[config.mk]
export PLATFORM = asap7
export DESIGN_NAME = rda_sequencer
export DESIGN_NICKNAME = d
export VERILOG_FILES = /design/src/rtl/rda_sequencer.sv
export SDC_FILE = /design/constraint.sdc
export NUM_CORES = 1
export LEC_CHECK = 0
export ABC_AREA = 1
export BUFFER_PORTS_ARGS = -buffer_cell BUFx2_ASAP7_75t_R
export CAP_MARGIN = 10
export CORE_MARGIN = 1
export CORE_UTILIZATION = 60
export CORNER = BC
export CTS_BUF_LIST = BUFx16f_ASAP7_75t_R
export DETAILED_ROUTE_END_ITERATION = 16
export PLACE_DENSITY = 0.82
export SYNTH_ARGS = -nofsm -noshare
export SYNTH_HDL_FRONTEND = slang
export SYNTH_SLANG_ARGS = --single-unit
[constraint.sdc]
# times in ps, capacitances in fF
create_clock -name clk -period 197 [get_ports clk]
set_clock_uncertainty 15 [all_clocks]
set_input_delay 39.4 -clock clk [delete_from_list [all_inputs] [get_ports clk]]
set_output_delay 39.4 -clock clk [all_outputs]
set_load 2 [all_outputs]
[src/rtl/rda_sequencer.sv]
// Multi-cycle recursive-doubling adder: classify, log-depth star combine, sum resolve.
// Optional RDA_EARLY_EXIT_EN: leave ITER as soon as no propagate status remains.
module rda_sequencer #(
  parameter int unsigned WIDTH = 8
) (
  input  logic             clk,
  input  logic             rst,
  input  logic             start,
  input  logic [WIDTH-1:0] a,
  input  logic [WIDTH-1:0] b,
  input  logic             cin,
  output logic             busy,
  output logic             done,
  output logic [WIDTH-1:0] sum,
  output logic             cout
);

  localparam int unsigned STAGES = $clog2(WIDTH) + 1;
  localparam int unsigned KW     = $clog2(STAGES);

  localparam logic [1:0] StatK = 2'b00;
  localparam logic [1:0] StatP = 2'b01;
  localparam logic [1:0] StatG = 2'b11;

  typedef enum logic [1:0] {StIdle, StIter, StDone} state_e;

  state_e               r_state, w_state_next;
  logic [KW-1:0]        r_k;
  logic [WIDTH:0][1:0]  r_st, w_st_init, w_st_next, w_st_res;
  logic [WIDTH-1:0]     r_a, r_b, r_sum, w_carry;
  logic                 r_cout;
  logic                 w_any_p, w_res_any_p, w_last, w_exit;

  function automatic logic [1:0] star(input logic [1:0] hi, input logic [1:0] lo);
    return (hi == StatP) ? lo : hi;
  endfunction

  always_comb begin
    w_st_init[0] = cin ? StatG : StatK;
    for (int i = 0; i < WIDTH; i++) begin
      unique case ({a[i], b[i]})
        2'b00:   w_st_init[i+1] = StatK;
        2'b11:   w_st_init[i+1] = StatG;
        default: w_st_init[i+1] = StatP;
      endcase
    end
  end

  // One doubling stage; every read uses the pre-update bank.
  always_comb begin
    w_st_next = r_st;
    for (int s = 0; s < STAGES; s++) begin
      if (r_k == KW'(s)) begin
        for (int j = (1 << s); j <= WIDTH; j++) begin
          w_st_next[j] = star(r_st[j], r_st[j - (1 << s)]);
        end
      end
    end
  end

  always_comb begin
    w_any_p = 1'b0;
    for (int j = 0; j <= WIDTH; j++) begin
      if (r_st[j] == StatP) w_any_p = 1'b1;
    end
  end

  always_comb begin
    w_last = (r_k == KW'(STAGES - 1));
`ifdef RDA_EARLY_EXIT_EN
    w_exit = !w_any_p;
`else
    w_exit = 1'b0;
`endif
    w_st_res = w_exit ? r_st : w_st_next;
    w_res_any_p = 1'b0;
    for (int j = 0; j <= WIDTH; j++) begin
      if (w_st_res[j] == StatP) w_res_any_p = 1'b1;
    end
    for (int i = 0; i < WIDTH; i++) begin
      w_carry[i] = w_st_res[i][1];
    end
  end

  always_comb begin
    w_state_next = r_state;
    unique case (r_state)
      StIdle:  if (start) w_state_next = StIter;
      StIter:  if (w_exit || w_last) w_state_next = StDone;
      StDone:  w_state_next = StIdle;
      default: w_state_next = StIdle;
    endcase
  end

  always_ff @(posedge clk) begin
    if (rst) r_state <= StIdle;
    else     r_state <= w_state_next;
  end

  always_ff @(posedge clk) begin
    if (rst) begin
      r_k    <= '0;
      r_st   <= '0;
      r_a    <= '0;
      r_b    <= '0;
      r_sum  <= '0;
      r_cout <= 1'b0;
    end else begin
      unique case (r_state)
        StIdle: begin
          if (start) begin
            r_a    <= a;
            r_b    <= b;
            r_st   <= w_st_init;
            r_k    <= '0;
            r_sum  <= '0;
            r_cout <= 1'b0;
          end
        end
        StIter: begin
          if (w_exit || w_last) begin
            r_st   <= w_st_res;
            r_sum  <= r_a ^ r_b ^ w_carry;
            r_cout <= w_st_res[WIDTH][1];
          end else begin
            r_st <= w_st_next;
            r_k  <= r_k + 1'b1;
          end
        end
        default: ;
      endcase
    end
  end

  // A propagate surviving the final stage means the doubling schedule is broken.
  always_ff @(posedge clk) begin
    if (!rst && r_state == StIter && (w_exit || w_last)) begin
      assert (!w_res_any_p);
    end
  end

  assign busy = (r_state != StIdle);
  assign done = (r_state == StDone);
  assign sum  = r_sum;
  assign cout = r_cout;

endmodule
==> results of run 1 <==
## per-stage QoR
| stage | utilization | std cells | power [µW] | instance area, µm² |
|---|---|---|---|---|
| final | 0.700 | 466 | 1120 | 49.6 |
| after global placement | 0.669 | 457 | 690 | 47.5 |
| after floorplan | - | 364 | 651 | 43.5 |
| after CTS | 0.699 | 466 | 1120 | 49.6 |
| after detailed placement | 0.669 | 457 | 692 | 47.5 |
| after global routing | 0.700 | 466 | 1140 | 49.6 |
## kinds of logic (layout without fill, tap and decap cells)
family	Yosys count	after routing	synth area share
AOI/OAI and AO/OA	125	125	0.308
and+or+nand+nor	108	108	0.242
buffers and inverters	74	114	0.101
DFF	46	46	0.308
xor gates and xnor gates	11	11	0.0405
## state kept, by name, summed over array words and instances, names as in the netlist
| name | count |
|---|---|
| r_st | 17 |
| r_a | 8 |
| r_b | 8 |
| sum | 8 |
| r_k | 2 |
| r_state | 2 |
| cout | 1 |
## where the power goes
part	switching, µW	total [µW]	internal, µW
clock	147	427	280
combinational	159	276	117
sequential	26.2	413	387
total	332	1120	784
## cell usage after synthesis, types with 5 or more instances
cell      count
INVx1        50
AND3x1        8
AO21x1       38
NAND3x1       6
OR4x1         6
NOR2x1       28
BUFx6f        5
INVx2         5
BUFx2         6
AND2x2        9
AOI21x1      41
OA21x2        8
OAI21x1      26
XOR2x2        9
DFFHQNx1     46
OA211x2       7
NAND2x1      39
## layout make-up
cell class | instances | area share
Clock buffer | 6 | 0.0388
Clock inverter | 2 | 0.00235
Multi-Input combinational cell | 244 | 0.518
Timing Repair Buffer | 48 | 0.0781
Sequential cell | 46 | 0.271
Tap cell | 62 | 0.0364
Inverter | 58 | 0.0555
## per-layer routing
| layer | global-route usage | routed length (µm) |
|---|---|---|
| M7 | 0 | 0 |
| M6 | 0 | 0 |
| M5 | 0.0264 | 26 |
| M4 | 0.0294 | 92 |
| M3 | 0.216 | 458 |
| M2 | 0.228 | 327 |
## worst max-delay path, delay by kind of cell, from the launching register on
kind / cells / cell delay [ps]
flops: 1 / 54
simple gates: 3 / 41
compound gates: 3 / 39
buf+inv: 2 / 31
## how the worst min path moves through the flow
stage,from,end,slack [ps],depth (start not counted)
after CTS,cin,r_st[0],7,2
after global routing,cin,r_st[0],8,2
final,cin,r_st[0],7,2
after global placement,r_a[6],r_a[6],22,1
after floorplan,r_a[6],r_a[6],21,1
after detailed placement,r_b[5],r_b[5],23,1
## what timing repair did
action	in CTS	in global routing
pin swaps	0	0
setup endpoints to repair	1	5
gates resized for setup	1	2
setup buffers	1	0
hold buffers	0	0
==> metrics, run 1 <==
Setup CP Type reg2reg; total wire length 905 µm; Synth warnings 1; share of cells above drive strength 1 0.265; Crit path required time just over 200 ps; first-pass GRT wire length 1440 µm; commonest non-fill, non-tap cell in the layout INVx1; PwrDens 22,500 nW/µm²; GRT Resource Usage Total 0.103; CP max stage cell DFFHQNx2; CTS Root Cell BUFx16f; worst reg2reg path depth 8; number of H-tree levels 2; VDD IR max 0.00803 V; worst r2r src r_k[1]; #FFs+latches synth 46; First-pass DRT Iterations 3; Hold Crit Class in2reg; Critical Path Source r_k[1]; I/O pin count 31; Seq/Total Area, Yosys 0.308; CP endpoint kind flip-flop; DP Worst Slack 1.39 ps; TritonCTS clock tree built; Synth async-reset ratio 0; final setup vio count 0; CP Capture Point sum[4]; WL per Instance 1.94 µm; Worst slew margin 0.823; flop2flop setup slack 4 ps; CP Cell Sequence INVx2 > NAND2x1 > NOR2x1 > AOI21x1 > INVx1 > OAI21x1 > NAND2x1 > OAI21x1; largest net degree at the start of global routing 27; setup TNS 0 ps; Mapped Cells 364; Core Rows 31; clock sink count 46; Top FF cell, synth DFFHQNx1; post-DP HPWL between 700 and 800 µm; DR DRC count 0; CP Data Arrival Time 200 ps; most frequent cells in the layout INVx1, DFFHQNx1, AOI21x1; total number of vias 3,209; period utilization 0.981; Initial DRC Count 39; DR vias/cell 6.89; Vert. Die Dim about 11 µm; Clock transition at path regs 10 ps; largest area contributor in the netlist DFFHQNx1; startpoint types flip-flop; final antenna diode count 0; status finished clean; RSZ-0062 raised after global routing false; Hold Slack 7.45 ps; largest cells by area after synthesis DFFHQNx1, AOI21x1, NAND2x1; Distinct cells, synth 30; FF-to-FF End sum[4]; Max clock buf depth 2; fin. max-slew vios 0; Pleak 0.0306 µW; Max stage delay on crit path between 50 and 60 ps; Max Cap Viol 0; I/O Buffers 30; Num CTS Buffers 5; area of the multi-input gates 25.7 µm²; Die Wd 10.5 µm; critical path fanouts, max 5; Synth top area share 0.308; vias in the first global route 3,027; Avg Inst Size Synth approximately 0.12 µm²; die area 111 µm²; RD Place Congestion a little under 0.6; Hold Vio Cnt, Final 0; filler cell count around 350; max frequency 5.17 GHz; Area Overhead vs Synth 14.0%; Core ar. 71.0 µm²; syn_nets roughly 380; nets@finish 423; Slew @ Worst Pin between 50 and 60 ps; initial core utilization 0.614; worst skew pair latency 33 ps; Congestion Overflow GR 0; area occupied by registers 13.4 µm²; Antenna Nets Post-Route 0; Tmin final between 150 and 200 ps; synthesized area about 44 µm²; PnR worst setup slack 3.72 ps
Note: power is estimated with default switching activity, not from simulation.
==> run 2, diff against run 1 <==
--- a/config.mk
+++ b/config.mk
@@ -8,6 +8,7 @@
 export ABC_AREA = 1
 export BUFFER_PORTS_ARGS = -buffer_cell BUFx2_ASAP7_75t_R
 export CAP_MARGIN = 10
+export CORE_ASPECT_RATIO = 1.1
 export CORE_MARGIN = 1
 export CORE_UTILIZATION = 60
 export CORNER = BC
==> run 2 against run 1 <==
Effect of this change: critical path depth down 1; wire length up 1.7%; non-clock buffer count decreased by 2; register-to-register slack about the same; critical endpoint is now r_st[12]; highest routed layer unchanged.
==> metrics, run 2 (synthesis results as in run 1) <==
I/O pin count 31 (unchanged); DR vias/cell 7.03 (+2.1%); commonest non-fill, non-tap cell in the layout INVx1; Hold Slack 7.41 ps (-0.0428 ps); Slew @ Worst Pin 59.6 ps (+2.95 ps); CP Cell Sequence INVx2 > NOR2x2 > INVx3 > NOR2x1 > AO21x1 > AND2x2 > AOI21x1; Worst slew margin 0.814 (-0.00922); Sequential Power Share 0.388 (+0.018); RD Place Congestion 0.599 (+3.0%); Initial DRC Count 72 (+85%); die area 111 µm² (about the same); Hold Vio Cnt, Final 0 (unchanged); First-pass DRT Iterations 4 (+1); startpoint types flip-flop; Antenna Nets Post-Route 0 (unchanged); Core Rows 32 (+3.2%); DR DRC count 0 (unchanged); fin. max-slew vios 0 (unchanged); filler cell count 357 (+1.4%); Max Cap Viol 0 (unchanged); initial core utilization 0.626 (+0.0127); area of the multi-input gates 25.7 µm² (unchanged); max reg flops 17 (unchanged); max frequency 5.19 GHz (+0.32%); total wire length 920 µm (+1.7%); Most flops, register r_st; worst skew pair latency 32 ps (about the same); switch share 0.307 (+0.00986); Combinational Power Share 0.258 (+0.011); most frequent cells in the layout INVx1, DFFHQNx1, AOI21x1; TritonCTS clock tree built; area occupied by registers 13.5 µm² (+0.11%); Pleak 0.0304 µW (-0.72%); I/O Buffers 30 (unchanged); Crit path required time 203 ps (about the same); status finished clean; Internal 740 µW (-5.6%); final antenna diode count 0 (unchanged); Vert. Die Dim 10.9 µm (+3.9%); critical path fanouts, max 9 (+4); Tmin final 193 ps (-0.610 ps); PnR worst setup slack 4.33 ps (+0.610 ps); Max clock buf depth 2 (unchanged); post-DP HPWL 716 µm (+2.2%); Core ar. 69.5 µm² (-2.0%); largest net degree at the start of global routing 27 (unchanged); PwrDens 21,600 nW/µm² (-3.8%); first-pass GRT wire length 1480 µm (+3.1%); clock group share of total power 0.354 (-0.029); placed cells 458 (+0.22%); Clock transition at path regs 10 ps (about the same); GRT Resource Usage Total 0.106 (+0.00289); Finished Layout Cells 466 (unchanged); VDD IR max 0.00789 V (-1.7%); CP max stage cell DFFHQNx2; CP endpoint kind flip-flop; Die Wd 10.1 µm (-3.8%); DP Worst Slack -2.91 ps (-4.30 ps); Hold Crit Class in2reg; period utilization 0.978 (-0.00309); Max stage delay on crit path 50 ps (-4 ps); CP Data Arrival Time 199 ps (about the same); Psw 328 µW (-1.1%); number of H-tree levels 2 (unchanged); RSZ-0062 raised after global routing false; nets@finish 421 (-0.47%); setup TNS 0 ps (unchanged); CTS Root Cell BUFx16f; total number of vias 3,275 (+2.1%); Hold-fix buffers, CTS 0 (unchanged); Area Overhead vs Synth 13.5%; WL per Instance 1.97 µm (+1.7%); vias in the first global route 3,105 (+2.6%); Congestion Overflow GR 0 (unchanged); Setup CP Type reg2reg; Num CTS Buffers 5 (unchanged); clock sink count 46 (unchanged); share of cells above drive strength 1 0.264 (-0.00117); final setup vio count 0 (unchanged)
-- run 2: layout make-up --
type | count | share of cell area
Sequential cell | 46 | 0.272
Multi-Input combinational cell | 244 | 0.521
Clock inverter | 3 | 0.00325
Tap cell | 64 | 0.0378
Clock buffer | 5 | 0.0325
Timing Repair Buffer | 46 | 0.0773
Inverter | 58 | 0.0564
-- run 2: metrics by stage --
step	util	total power [µW]	instance area [µm²]
2_1_floorplan	-	651	43.5
3_3_place_gp	0.684	692	47.6
3_5_place_dp	0.684	695	47.6
4_1_cts	0.710	1070	49.3
5_1_grt	0.711	1090	49.4
6_report	0.711	1070	49.4
-- run 2: path summary, 6_finish.rpt --
path	endpoint	cells past startpoint	start	slack, ps
worst min register to register	r_a[6]	1	r_a[6]	22
worst min-delay path	r_st[0]	2	cin	7
worst max-delay path	r_st[12]	7	r_state[1]	4
worst max register to register	r_st[12]	7	r_state[1]	4
-- run 2: worst max-delay path: cells and delay by family (launching register included) --
family	cells	cell delay, ps
AND/OR/NAND/NOR	3	52
AO/OA/AOI/OAI	2	30
buffers and inverters	2	33
flip-flops	1	50
-- run 2: repair_timing --
item | 4_1_cts | 5_1_grt
setup buffers | 0 | 0
setup endpoints to repair | 3 | 6
resized for setup | 1 | 5
cloned | 0 | 0
-- run 2: power by group through the flow --
stage | Sequential [µW] | Combinational [µW] | Clock (µW)
after floorplan | 418 | 233 | 0
after global placement | 422 | 270 | 0
after detailed placement | 422 | 272 | 0
after CTS | 415 | 274 | 378
after global routing | 415 | 286 | 386
final | 414 | 276 | 378
-- run 2: per-layer routing --
layer,track usage,wire length [µm],share of wire,vias to the layer above
M7,0,0,0,-
M6,0,0,0,0
M5,0.0308,34,0.037,0
M4,0.0270,87,0.095,34
M3,0.218,465,0.51,217
M2,0.239,332,0.36,1761
M1,-,-,-,1263
